$ cat src/rtl/write_address_traversal.sv
// Write-side SDRAM address walker: one write command per logged word, address
// advances on controller completion, fill level tracked against read consumption.
//
// state       | meaning
// ------------+-------------------------------------------------------------
// S_IDLE      | waiting for WR_REQ while not FULL
// S_ISSUE     | WR_EN high for one cycle, timeout counter cleared
// S_WAIT_DONE | waiting for WR_DONE, timeout counter running
// S_ADVANCE   | WR_ACCEPT high for one cycle, address and fill step on exit
module write_address_traversal #(
  parameter int unsigned TIMEOUT_CYCLES = 255,
  parameter int unsigned FULL_LEVEL     = 16777216
) (
  input  logic        CLK_48MHZ,
  input  logic        RESET,
  input  logic        WR_REQ,
  input  logic        WR_DONE,
  input  logic        RD_NEXT,
  output logic [1:0]  BA_WRITE_OUT,
  output logic [8:0]  COL_WRITE_OUT,
  output logic [12:0] ROW_WRITE_OUT,
  output logic        WR_EN,
  output logic        WR_ACCEPT,
  output logic        FULL,
  output logic        EMPTY,
  output logic [24:0] FILL_COUNT,
  output logic [7:0]  WRAP_COUNT,
  output logic        ERR_TIMEOUT,
  output logic        ERR_UNDERFLOW
);

  localparam int TW = (TIMEOUT_CYCLES > 1) ? $clog2(TIMEOUT_CYCLES + 1) : 1;
  localparam logic [TW-1:0] TMO_LAST  = TW'(TIMEOUT_CYCLES - 1);
  localparam logic [TW-1:0] TMO_ONE   = TW'(1);
  localparam logic [24:0]   FULL_LVL  = 25'(FULL_LEVEL);

  typedef enum logic [1:0] {
    S_IDLE      = 2'd0,
    S_ISSUE     = 2'd1,
    S_WAIT_DONE = 2'd2,
    S_ADVANCE   = 2'd3
  } state_e;

  state_e        state_q, state_d;
  logic [23:0]   wr_count_q, wr_count_d;
  logic [24:0]   fill_q, fill_d;
  logic [7:0]    wrap_q, wrap_d;
  logic [TW-1:0] tmo_q, tmo_d;
  logic          err_to_q, err_to_d;
  logic          err_uf_q, err_uf_d;
  logic          full, empty, fill_inc, fill_dec;

  assign full  = (fill_q >= FULL_LVL);
  assign empty = (fill_q == 25'd0);

  always_comb begin
    state_d    = state_q;
    wr_count_d = wr_count_q;
    wrap_d     = wrap_q;
    tmo_d      = tmo_q;
    err_to_d   = err_to_q;
    unique case (state_q)
      S_IDLE: begin
        if (WR_REQ && !full) state_d = S_ISSUE;
      end
      S_ISSUE: begin
        tmo_d   = '0;
        state_d = S_WAIT_DONE;
      end
      S_WAIT_DONE: begin
        if (WR_DONE) begin
          state_d = S_ADVANCE;
        end else begin
          tmo_d = tmo_q + TMO_ONE;
          // counter reaches TIMEOUT_CYCLES on this edge: reissue the same address
          if (tmo_q == TMO_LAST) begin
            err_to_d = 1'b1;
            state_d  = S_ISSUE;
          end
        end
      end
      S_ADVANCE: begin
        state_d    = S_IDLE;
        wr_count_d = wr_count_q + 24'd1;
        if (wr_count_q == 24'hFF_FFFF && wrap_q != 8'hFF) wrap_d = wrap_q + 8'd1;
      end
      default: state_d = S_IDLE;
    endcase
  end

  // Simultaneous commit and read leave the fill level unchanged.
  always_comb begin
    fill_inc = (state_q == S_ADVANCE);
    fill_dec = RD_NEXT && !empty;
    fill_d   = fill_q;
    err_uf_d = err_uf_q;
    if (RD_NEXT && empty) err_uf_d = 1'b1;
    if (fill_inc && !fill_dec)      fill_d = fill_q + 25'd1;
    else if (!fill_inc && fill_dec) fill_d = fill_q - 25'd1;
  end

  always_ff @(posedge CLK_48MHZ or negedge RESET) begin
    if (!RESET) begin
      state_q    <= S_IDLE;
      wr_count_q <= '0;
      fill_q     <= '0;
      wrap_q     <= '0;
      tmo_q      <= '0;
      err_to_q   <= 1'b0;
      err_uf_q   <= 1'b0;
    end else begin
      state_q    <= state_d;
      wr_count_q <= wr_count_d;
      fill_q     <= fill_d;
      wrap_q     <= wrap_d;
      tmo_q      <= tmo_d;
      err_to_q   <= err_to_d;
      err_uf_q   <= err_uf_d;
    end
  end

  assign BA_WRITE_OUT  = wr_count_q[23:22];
  assign COL_WRITE_OUT = wr_count_q[21:13];
  assign ROW_WRITE_OUT = wr_count_q[12:0];
  assign WR_EN         = (state_q == S_ISSUE);
  assign WR_ACCEPT     = (state_q == S_ADVANCE);
  assign FULL          = full;
  assign EMPTY         = empty;
  assign FILL_COUNT    = fill_q;
  assign WRAP_COUNT    = wrap_q;
  assign ERR_TIMEOUT   = err_to_q;
  assign ERR_UNDERFLOW = err_uf_q;

endmodule

$ cat config.mk
export PLATFORM = asap7
export DESIGN_NAME = write_address_traversal
export DESIGN_NICKNAME = d
export VERILOG_FILES = /design/src/rtl/write_address_traversal.sv
export SDC_FILE = /design/constraint.sdc
export NUM_CORES = 1
export LEC_CHECK = 0
export BUFFER_PORTS_ARGS = -buffer_cell BUFx2_ASAP7_75t_R
export CAP_MARGIN = 40
export CORE_MARGIN = 1
export CORE_UTILIZATION = 60
export CORNER = BC
export CTS_CLUSTER_DIAMETER = 20
export DETAILED_ROUTE_END_ITERATION = 8
export PLACE_DENSITY = 0.93
export SLEW_MARGIN = 10
export SYNTH_ARGS = -nofsm -noshare
export SYNTH_HDL_FRONTEND = slang
export SYNTH_SLANG_ARGS = --single-unit
$ cat constraint.sdc
# times in ps, capacitances in fF
create_clock -name CLK_48MHZ -period 1300 [get_ports CLK_48MHZ]
set_input_delay 260 -clock CLK_48MHZ [delete_from_list [all_inputs] [get_ports CLK_48MHZ]]
set_output_delay 260 -clock CLK_48MHZ [all_outputs]
set_load 3 [all_outputs]
## Word level (Yosys, flattened, before mapping)

Index checks and enable logic that the tools add are counted.

| word-level totals | value |
|---|---|
| register bits after elaboration | 69 |
| bits in latches | 0 |
| memory bits (writable) | 0 |
| ROM bits | 0 |
| input port bits | 5 |
| memories | 0 |

| cells by class | value |
|---|---|
| $add $sub $neg | 5 |
| multiply operators | 0 |
| div/mod/pow operators | 0 |
| order comparisons | 1 |
| equality and inequality tests | 9 |
| shift-type cells | 0 |
| mux-type cells | 8 |
| bitwise logic cells | 1 |
| reductions and logical operators | 18 |

Operator list:

| kind | number |
|---|---|
| $mux W25 | 2 |
| $add A25 B1 Y25 const B | 1 |
| $ge A25 B25 Y1 const B | 1 |
| $logic_not A25 Y1 | 1 |
| $sub A25 B1 Y25 const B | 1 |
| $add A24 B1 Y24 const B | 1 |
| $eq A24 B24 Y1 const B | 1 |
| $add A8 B1 Y8 const B | 2 |
| $pmux W8 S2 | 1 |
| $eq A8 B8 Y1 const B | 1 |
| $mux W8 | 1 |
| $ne A8 B8 Y1 const B | 1 |
| $pmux W2 S4 | 1 |
| $logic_and A1 B1 Y1 | 6 |
| $mux W2 | 3 |
| $reduce_and A2 Y1 | 3 |
| $eq A2 B2 Y1 const B | 2 |
| $logic_not A1 Y1 | 4 |
| $ne A2 B2 Y1 const B | 2 |
| $reduce_bool A2 Y1 | 2 |
| $ne A3 B3 Y1 const B | 1 |
| $reduce_and A3 Y1 | 1 |
| $eq A2 B1 Y1 const B | 1 |
| $logic_not A2 Y1 | 1 |
| $not A1 Y1 | 1 |

## Logic depth before layout (Yosys ltp)

Gate-level depths: netlist (run 1).

| depth | value |
|---|---|
| word-level depth | 6 |
| depth in mapped cells | 17 |
| gate-level depth less buffers | 12 |

## Worst setup path after synthesis (run 1)

No wires, ideal clock.

| timing path | value |
|---|---|
| kind | in2reg |
| start point | input RD_NEXT |
| end point | register fill_q[18] (netlist: FILL_COUNT[18]) |
| arrival | 569.2 ps |
| required time | 1,285.3 ps |
| path slack | 716.1 ps |
| stages | 14 |
| buffers on the path | 3 |
| cells stage by stage | NOR3x1 -> AOI21x1 -> INVx2 -> BUFx2 -> BUFx3 -> BUFx2 -> FAx1 -> AND2x2 -> NAND2x1 -> NAND2x1 -> AND5x1 -> OA211x2 -> AO31x2 -> XNOR2x2 |

| on the way | value |
|---|---|
| word-level cells in the longest chain between the ends | 4 |

RTL lines:

| item | line | text |
|---|---|---|
| start, declared | 18 | `input logic RD_NEXT,` |
| $logic_and A1 B1 Y1 * | 94 | `fill_dec = RD_NEXT && !empty;` |
| $logic_not A1 Y1 | 98 | `if (fill_inc && !fill_dec) fill_d = fill_q + 25'd1;` |
| $logic_and A1 B1 Y1 | 98 |  |
| $mux W25 or $reduce_bool A2 Y1 (tied branches) | -- |  |
| end signal, assigned | 114 | `fill_q <= fill_d;` |
| end, declared | 46 | `logic [24:0] fill_q, fill_d;` |

Every way passes the cells marked *; elsewhere a longest branch is shown, timed or not.
A chain may end at the register's enable or synchronous reset.

## Worst setup path in the final report (run 1)

| timing path | value |
|---|---|
| start point | input RD_NEXT |
| end point | register fill_q[24] (netlist: FILL_COUNT[24]) |

The elaborated chain is that of the path after synthesis.

==> results of run 1 <==
-- metal layers --
metal,global-route usage,vias to the layer above,routed length (µm)
M7,0,-,0
M5,0.0223,0,32
M6,0,0,0
M1,-,1917,-
M2,0.237,2903,474
M4,0.0291,50,157
M3,0.226,376,736
-- synthesized netlist by cell type, types with 13 or more instances --
library cell,n,area [µm²]
INVx1,81,3.54
DFFASRHQNx1,69,26.2
XNOR2x2,45,7.22
AO21x1,42,3.67
OR3x1,30,2.62
BUFx2,29,2.11
AND3x1,21,1.84
AND4x1,21,2.14
AND2x2,19,1.66
NAND2x1,16,1.40
NOR2x1,15,1.31
OAI21x1,15,1.75
OR4x1,13,1.33
-- state kept, by name (all words and copies together) (netlist names) --
register and count:
ERR_TIMEOUT 1, ERR_UNDERFLOW 1, wr_count_q 24, WRAP_COUNT 8, FILL_COUNT 25, tmo_q 8
state_q 2
-- area by class of cell --
cell class / instances / area, µm² / share of cell area
Sequential cell: 69 / 26.2 / 0.329
Multi-Input combinational cell: 331 / 37.4 / 0.469
Clock buffer: 10 / 1.15 / 0.0145
Inverter: 82 / 3.60 / 0.0452
Timing Repair Buffer: 70 / 5.50 / 0.0691
Clock inverter: 6 / 0.525 / 0.00659
Tie cell: 69 / 3.02 / 0.0379
Tap cell: 78 / 2.27 / 0.0286
-- layout by cell type, fill, tap and decap left out, types with 3 or more instances in the layout --
master | Yosys | layout
NAND2x1 | 16 | 16
OR4x1 | 13 | 13
AOI22x1 | 4 | 4
AND3x1 | 21 | 21
OR3x4 | 4 | 4
AOI211x1 | 5 | 5
OAI21x1 | 15 | 15
TIEHIx1 | 1 | 69
OA31x2 | 4 | 4
AND5x1 | 4 | 4
OA211x2 | 7 | 7
AO21x1 | 42 | 42
NOR2x1 | 15 | 15
OR2x2 | 11 | 11
AOI21x1 | 6 | 6
INVx1 | 81 | 81
XNOR2x2 | 45 | 45
DFFASRHQNx1 | 69 | 69
OR3x1 | 30 | 30
BUFx2 | 29 | 67
OR4x2 | 3 | 3
OR5x1 | 9 | 9
AO221x1 | 4 | 4
NOR3x1 | 5 | 5
BUFx4 | 0 | 9
OA21x2 | 12 | 12
AND4x1 | 21 | 21
AND2x2 | 19 | 19
-- worst paths after layout --
path / end / slack, ps / cells past startpoint
max in group asynchronous: FILL_COUNT[8] / 999 / 2
worst min-delay path: tmo_q[6] / 45 / 1
worst min register to register: tmo_q[6] / 45 / 1
worst max register to register: FILL_COUNT[24] / 784 / 13
min in group asynchronous: WRAP_COUNT[4] / 227 / 1
worst max-delay path: FILL_COUNT[24] / 693 / 13
-- per-stage QoR --
step                      cells  cell area [µm²]  total power, mW   util  hold WS [ps]
after global placement      696             77.3            0.328  0.683          43.4
after global routing        715             79.6            0.403  0.703          47.8
after detailed placement    699             77.9            0.333  0.689          44.7
after CTS                   715             79.6            0.389  0.703          44.9
after floorplan             585             72.8            0.304      -          41.9
final                       715             79.6            0.391  0.703          44.8
-- worst max-delay path: stages --
cell      delay, ps
BUFx2            14
NOR3x1           31
AOI21x1          35
BUFx6f           26
INVx2            55
FAx1             38
INVx1            22
AOI221x1         19
OAI22x1          24
OA31x2           38
OA211x2          25
AO21x1           13
XNOR2x2          22
-- logic make-up (layout without fill, tap and decap cells) --
group / after synthesis / after routing / share of synthesized area
other: 1 / 69 / 0.000627
flip-flops: 69 / 69 / 0.375
buffers and inverters: 116 / 168 / 0.0890
XOR/XNOR: 49 / 49 / 0.113
AO/OA/AOI/OAI: 107 / 107 / 0.176
AND/OR/NAND/NOR: 174 / 174 / 0.243
adder cells (fa/ha/maj): 1 / 1 / 0.00293
-- where the power goes --
group | switching (mW) | internal (mW) | total, mW
registers | 0.0516 | 0.0925 | 0.144
logic | 0.0973 | 0.0919 | 0.189
clock network | 0.0324 | 0.0247 | 0.0571
==> flow_summary.toml, run 1 <==
[run_status]
status = "finished clean"

[cts]
postCtsSetupBuffers = 0
path_clk_slew_ps = 18
cts_hold_buf = 0
tritoncts = "built"
ctsLongestPathBuffers = 2
cts_max_level = 3
cts_root_buf = "BUFx4"
cts_buffers = 9
clock_latency_ps = 48
ctsResizeCount = 0
cts_num_sinks = 69

[place]
gp_congestion = 0.567
io_buffers = 67
dp.final_hpwl_mm = 1.07
post-place-ws_ps = 657

[finish]
fill_cells = 510
num_antenna_cells = 0
drive_above_1_share = 0.311
syn_to_final_growth_pct = 14.1
finalNetCount = 638

[sta]
finalMaxSlewViolations = 0
fin_setup_tns_ps = 0
fin_ws_ps = 693
rsz0062_at_grt = "no"
period_needed_ps = 607
setup_viol = 0
hold_violations = 0
fmax_mhz = 1650
worst_pin_slew_ps = 128
fin_skew_ps = 3.23
final.period_utilization = 0.467
relSlewSlack = 0.601

[global_route]
grt_pass1_wl_mm = 2.29
grt_max_degree = 42
first_global_vias = 4859
grt-ovfl-total = 0
track_usage = 0.106

[critical_path]
worstSetupPathType = "in2reg"
r2r-start = "FILL_COUNT[12]"
cp_max_fo = 41
crit_arrival_ps = 640
cp-end-kind = "flip-flop"
cp-startpoint = "RD_NEXT"
worstPathRequired_ps = 1333
crit_path_start_kind = "primary input"

[die]
dieArea_um2 = 163
num_rows = 39
fp.dieW_um = 12.8
core_um2 = 113
pin_count = 68
start_util = 0.617
die_y_um = 12.8

[synth]
syn_area_per_cell_um2 = 0.135
ys_types = 41
synth_cells = 517
synth-seq-cells = 69
ys_seq_area_frac = 0.375
async_reset_ff_frac = 1.00
synth_area_um2 = 69.8
yosys_warnings = 1
synthFlopType = "DFFASRHQNx1"

[worst_hold_path]
worstHoldStart = "tmo_q[6]"
hp-class = "reg2reg"

[drt]
viasPerCell = 7.34
drtAntennaViolNets = 0
drt_drc_violations_left = 0
drtPass1Iterations = 4
via_count = 5246
wl_mm = 1.40
drt_iter0_markers = 177
routedWlPerCell_um = 1.96

[pwr]
pwr_density_cell_nw_per_um2 = 4910
vdd_ir_drop_max_mv = 1.99
p_leak_nw = 43.9

[flow_run]
maxCapViolCount = 0
No activity file was read; power rests on OpenSTA's default activity.
==> inputs of run 2 (changes only) <==
--- a/config.mk
+++ b/config.mk
@@ -8,11 +8,11 @@
 export BUFFER_PORTS_ARGS = -buffer_cell BUFx2_ASAP7_75t_R
 export CAP_MARGIN = 40
 export CORE_MARGIN = 1
-export CORE_UTILIZATION = 60
+export CORE_UTILIZATION = 59
 export CORNER = BC
 export CTS_CLUSTER_DIAMETER = 20
 export DETAILED_ROUTE_END_ITERATION = 8
-export PLACE_DENSITY = 0.93
+export PLACE_DENSITY = 0.91
 export SLEW_MARGIN = 10
 export SYNTH_ARGS = -nofsm -noshare
 export SYNTH_HDL_FRONTEND = slang
==> constraint.sdc (replaced) <==
# times in ps, capacitances in fF
create_clock -name CLK_48MHZ -period 580 [get_ports CLK_48MHZ]
set_input_delay 116 -clock CLK_48MHZ [delete_from_list [all_inputs] [get_ports CLK_48MHZ]]
set_output_delay 116 -clock CLK_48MHZ [all_outputs]
set_load 3 [all_outputs]
==> run 2 against run 1 <==
Via count fell by 1.5%. Worst setup slack worse by 550 ps. Global-route usage shrank 0.38 points. Sequential power is 120% higher. Critical endpoint unchanged. Die area increased by 1.4%. Design area increased by 0.33%. Routed wire length fell by 3.1%. Power rose by 130%.
==> flow_summary.toml, run 2 (same netlist as run 1, synthesis figures left out) <==
[cts]
postCtsSetupBuffers = 0
clock_latency_ps = 47
ctsLongestPathBuffers = 2
cts_num_sinks = 69
ctsResizeCount = 0
path_clk_slew_ps = 17
cts_root_buf = "BUFx4"
cts_hold_buf = 0
cts_max_level = 3
cts_buffers = 9
tritoncts = "built"

[sta]
period_needed_ps = 439
setup_viol = 0
final.period_utilization = 0.757
fin_skew_ps = 3.73
fmax_mhz = 2280
rsz0062_at_grt = "no"
hold_violations = 0
relSlewSlack = 0.609
finalMaxSlewViolations = 0
fin_setup_tns_ps = 0
worst_pin_slew_ps = 125

[critical_path]
crit_chain = "AND4x1 > AND4x1 > AOI21x1 > BUFx3 > INVx2 > FAx1 > INVx1 > AOI221x1 > OAI22x1 > OA31x2 > OA211x2 > AO21x1 > XNOR2x2"
worstPathRequired_ps = 612
cp.depth = 13
critPathBufInv = 3
max_stage_delay_ps = 69
critPathTopFamily = "compound AO/OA/AOI/OAI gates"
cp_max_fo = 33
crit_path_start_kind = "flip-flop"
crit_arrival_ps = 471
rr_endpoint = "FILL_COUNT[24]"
r2r_slack_ps = 141
path_common_cell = "AND4x1"
cp-endpoint = "FILL_COUNT[24]"
r2r_cells = 13
cp-end-kind = "flip-flop"
worstSetupPathType = "reg2reg"
cp_slowest_cell = "DFFASRHQNx1"
cp-startpoint = "FILL_COUNT[12]"
r2r-start = "FILL_COUNT[12]"

[place]
gp_congestion = 0.566
detailed_place.area_um2 = 77.8
dp.final_hpwl_mm = 1.04
io_buffers = 67

[finish]
drive_above_1_share = 0.311
syn_to_final_growth_pct = 14.4
most-common-layout-cells = "81 x INVx1, 69 x DFFASRHQNx1, 69 x TIEHIx1"
layout_commonest_cell = "INVx1"
seqCellArea_um2 = 26.2
largest_reg_flops = 25
utilization = 0.702
num_antenna_cells = 0
fill_cells = 544
final_area_um2 = 79.9
finalNetCount = 638
multi_input_area_um2 = 37.4

[pwr]
share_comb_of_total_power = 0.473
clockPowerShare = 0.167
swShare = 0.445
p_leak_nw = 44.0
p_switching_uw = 397
vdd_ir_drop_max_mv = 3.87
pwr_density_cell_nw_per_um2 = 11200
p_int_uw = 495
power_frac_seq = 0.360

[worst_hold_path]
hp-class = "reg2reg"
min_path_cells = 1

[global_route]
grt_pass1_wl_mm = 2.23
grt-ovfl-total = 0
track_usage = 0.102
first_global_vias = 4774
grt_max_degree = 41

[drt]
drtAntennaViolNets = 0
routedWlPerCell_um = 1.90
wl_mm = 1.36
viasPerCell = 7.23
drtPass1Iterations = 4
drt_drc_violations_left = 0
drt_iter0_markers = 142
via_count = 5166

[flow_run]
maxCapViolCount = 0

[die]
num_rows = 39
start_util = 0.614
fp.dieW_um = 12.9
dieArea_um2 = 166
die_y_um = 12.9
core_um2 = 114
pin_count = 68

[run_status]
status = "finished clean"
## run 2: cell count changes in the layout (fill, tap and decap cells not counted), sizes merged
cell and delta:
BUF +3, INV -3
## run 2: how the worst min path moves through the flow
stage,startpoint,end,slack [ps]
3_3_place_gp,tmo_q[6],tmo_q[6],43
6_report,tmo_q[6],tmo_q[6],45
2_1_floorplan,tmo_q[6],tmo_q[6],42
4_1_cts,tmo_q[6],tmo_q[6],45
3_5_place_dp,tmo_q[6],tmo_q[6],45
5_1_grt,tmo_q[6],tmo_q[6],46
## run 2: per-stage QoR
step	setup slack (ps)	cells	power (mW)	hold WS (ps)
2_1_floorplan	140	585	0.681	41.9
3_3_place_gp	159	698	0.736	43.4
3_5_place_dp	151	699	0.743	44.7
4_1_cts	154	715	0.891	44.9
5_1_grt	131	715	0.922	46.4
6_report	141	715	0.892	45.1
## run 2: power by group through the flow
stage | combinational (mW) | clock [mW] | sequential [mW]
floorplan | 0.439 | 0 | 0.242
global placement | 0.414 | 0 | 0.322
detailed placement | 0.420 | 0 | 0.323
CTS | 0.422 | 0.150 | 0.320
global route | 0.438 | 0.157 | 0.327
finish | 0.422 | 0.149 | 0.321
## run 2: cell type report
class,count,area share
tap,78,0.0285
timing repair buffer,70,0.0674
inverter,82,0.0451
clock inverter,3,0.00329
sequential,69,0.328
tie,69,0.0378
clock buffer,13,0.0225
multi-input combinational,331,0.468
## run 2: routing by layer
layer	up-vias	wire (µm)	track usage
M7	-	0	0
M6	0	0	0
M5	0	37	0.0232
M4	55	145	0.0268
M3	380	726	0.224
M2	2814	449	0.221
M1	1917	-	-
==> inputs of run 3 (changes only) <==
--- a/config.mk
+++ b/config.mk
@@ -8,11 +8,11 @@
 export BUFFER_PORTS_ARGS = -buffer_cell BUFx2_ASAP7_75t_R
 export CAP_MARGIN = 40
 export CORE_MARGIN = 1
-export CORE_UTILIZATION = 59
+export CORE_UTILIZATION = 53
 export CORNER = BC
 export CTS_CLUSTER_DIAMETER = 20
 export DETAILED_ROUTE_END_ITERATION = 8
-export PLACE_DENSITY = 0.91
+export PLACE_DENSITY = 0.87
 export SLEW_MARGIN = 10
 export SYNTH_ARGS = -nofsm -noshare
 export SYNTH_HDL_FRONTEND = slang
==> constraint.sdc (replaced) <==
# times in ps, capacitances in fF
create_clock -name CLK_48MHZ -period 382 [get_ports CLK_48MHZ]
set_input_delay 76.4 -clock CLK_48MHZ [delete_from_list [all_inputs] [get_ports CLK_48MHZ]]
set_output_delay 76.4 -clock CLK_48MHZ [all_outputs]
set_load 3 [all_outputs]
==> run 3 against run 2 <==
Non-clock buffer count is 24 higher. Sequential cell count stayed put. Design area is 2.9% higher. Combinational power is 92% higher. Routed wire length is 5.9% higher. Register-to-register slack worse by 110 ps. Clock power is 26% higher. Via count is 3.0% higher. Critical path depth is 1 lower. Power is 56% higher. Critical path type unchanged. Critical endpoint unchanged.
==> flow_summary.toml, run 3 (same netlist as run 1, synthesis figures left out) <==
[global_route]
track_usage = 0.0983
grt_pass1_wl_mm = 2.31
first_global_vias = 4868
grt_max_degree = 41
grt-ovfl-total = 0

[sta]
relSlewSlack = 0.624
period_needed_ps = 349
setup_viol = 0
rsz0062_at_grt = "no"
hold_violations = 0
final.period_utilization = 0.913
hold_slack_ps = 42.9
fmax_mhz = 2870
finalMaxSlewViolations = 0
fin_ws_ps = 33.2
fin_skew_ps = 3.33
worst_pin_slew_ps = 120

[drt]
drtAntennaViolNets = 0
wl_mm = 1.44
drt_iter0_markers = 203
routedWlPerCell_um = 1.93
via_count = 5319
viasPerCell = 7.14
drt_drc_violations_left = 0
route.m3.wl_um = 723
wl_m4_um = 179
wl_m2_um = 490
top_layer = "M5"
drtPass1Iterations = 4

[finish]
syn_to_final_growth_pct = 17.8
num_antenna_cells = 0
largest_reg_flops = 25
layout_commonest_cell = "INVx1"
most-common-layout-cells = "81 x INVx1, 69 x DFFASRHQNx1, 69 x TIEHIx1"
final_area_um2 = 82.2
drive_above_1_share = 0.340
finalNetCount = 662
utilization = 0.633

[place]
dp.final_hpwl_mm = 1.09
io_buffers = 67
post-place-ws_ps = 40.6
detailed_place.area_um2 = 80.2
gp_congestion = 0.605

[pwr]
p_leak_nw = 45.2
pwr_density_cell_nw_per_um2 = 16900
power_mw = 1.39
vdd_ir_drop_max_mv = 5.29

[critical_path]
r2r_cells = 12
cp_max_fo = 10
max_stage_delay_ps = 54
crit_path_start_kind = "flip-flop"
crit_arrival_ps = 385
cp-end-kind = "flip-flop"
critPathTopFamily = "compound AO/OA/AOI/OAI gates"
crit_chain = "AND4x1 > AND5x2 > AOI21x1 > INVx2 > FAx1 > INVx1 > AOI221x1 > OAI22x1 > OA31x2 > OA211x2 > AO21x1 > XNOR2x2"
worstPathRequired_ps = 418
worstSetupPathType = "reg2reg"
critPathBufInv = 2
cp.depth = 12
cp_slowest_cell = "DFFASRHQNx1"

[die]
pin_count = 68
num_rows = 42
die_y_um = 13.5
start_util = 0.538
core_um2 = 130
fp.dieW_um = 13.5
dieArea_um2 = 182

[cts]
cts_max_level = 3
cts_hold_buf = 0
cts_root_buf = "BUFx4"
postCtsSetupBuffers = 0
ctsLongestPathBuffers = 2
cts_num_sinks = 69
path_clk_slew_ps = 20
ctsResizeCount = 0
tritoncts = "built"
clock_latency_ps = 48
cts_buffers = 9

[worst_hold_path]
min_path_cells = 2
hp-class = "in2reg"

[flow_run]
maxCapViolCount = 0

[run_status]
status = "finished clean"
-- run 3: through the flow --
stage | instances | setup TNS, ps
global placement | 728 | 0
finish | 745 | 0
CTS | 745 | 0
global route | 745 | 0
floorplan | 585 | -12.4
detailed placement | 729 | 0
-- run 3: final timing paths --
| kind | startpoint | end | slack (ps) |
|---|---|---|---|
| worst max-delay path | FILL_COUNT[21] | FILL_COUNT[24] | 33 |
| worst min-delay path | RD_NEXT | ERR_UNDERFLOW | 43 |
| worst max register to register | FILL_COUNT[21] | FILL_COUNT[24] | 33 |
| worst min register to register | tmo_q[6] | tmo_q[6] | 44 |
| max in group asynchronous | RESET | tmo_q[3] | 267 |
| min in group asynchronous | RESET | WRAP_COUNT[4] | 44 |
-- run 3: metal layers --
metal  GRT usage  vias up
M7             0        -
M6             0        0
M5        0.0316        0
M4        0.0274       59
M3         0.201      429
M2         0.222     2867
M1             -     1964
-- run 3: final cells by class --
class                           count  area (µm²)
Clock buffer                        9       0.919
Clock inverter                      7        1.09
Fill cell                         637        47.6
Inverter                           82        3.60
Multi-Input combinational cell    331        37.5
Sequential cell                    69        26.2
Tap cell                           84        2.45
Tie cell                           69        3.02
Timing Repair Buffer               94        7.48
-- run 3: power by group --
group / internal (mW) / switching, mW
clock network: 0.0702 / 0.117
logic: 0.363 / 0.449
registers: 0.314 / 0.0748
total: 0.747 / 0.641
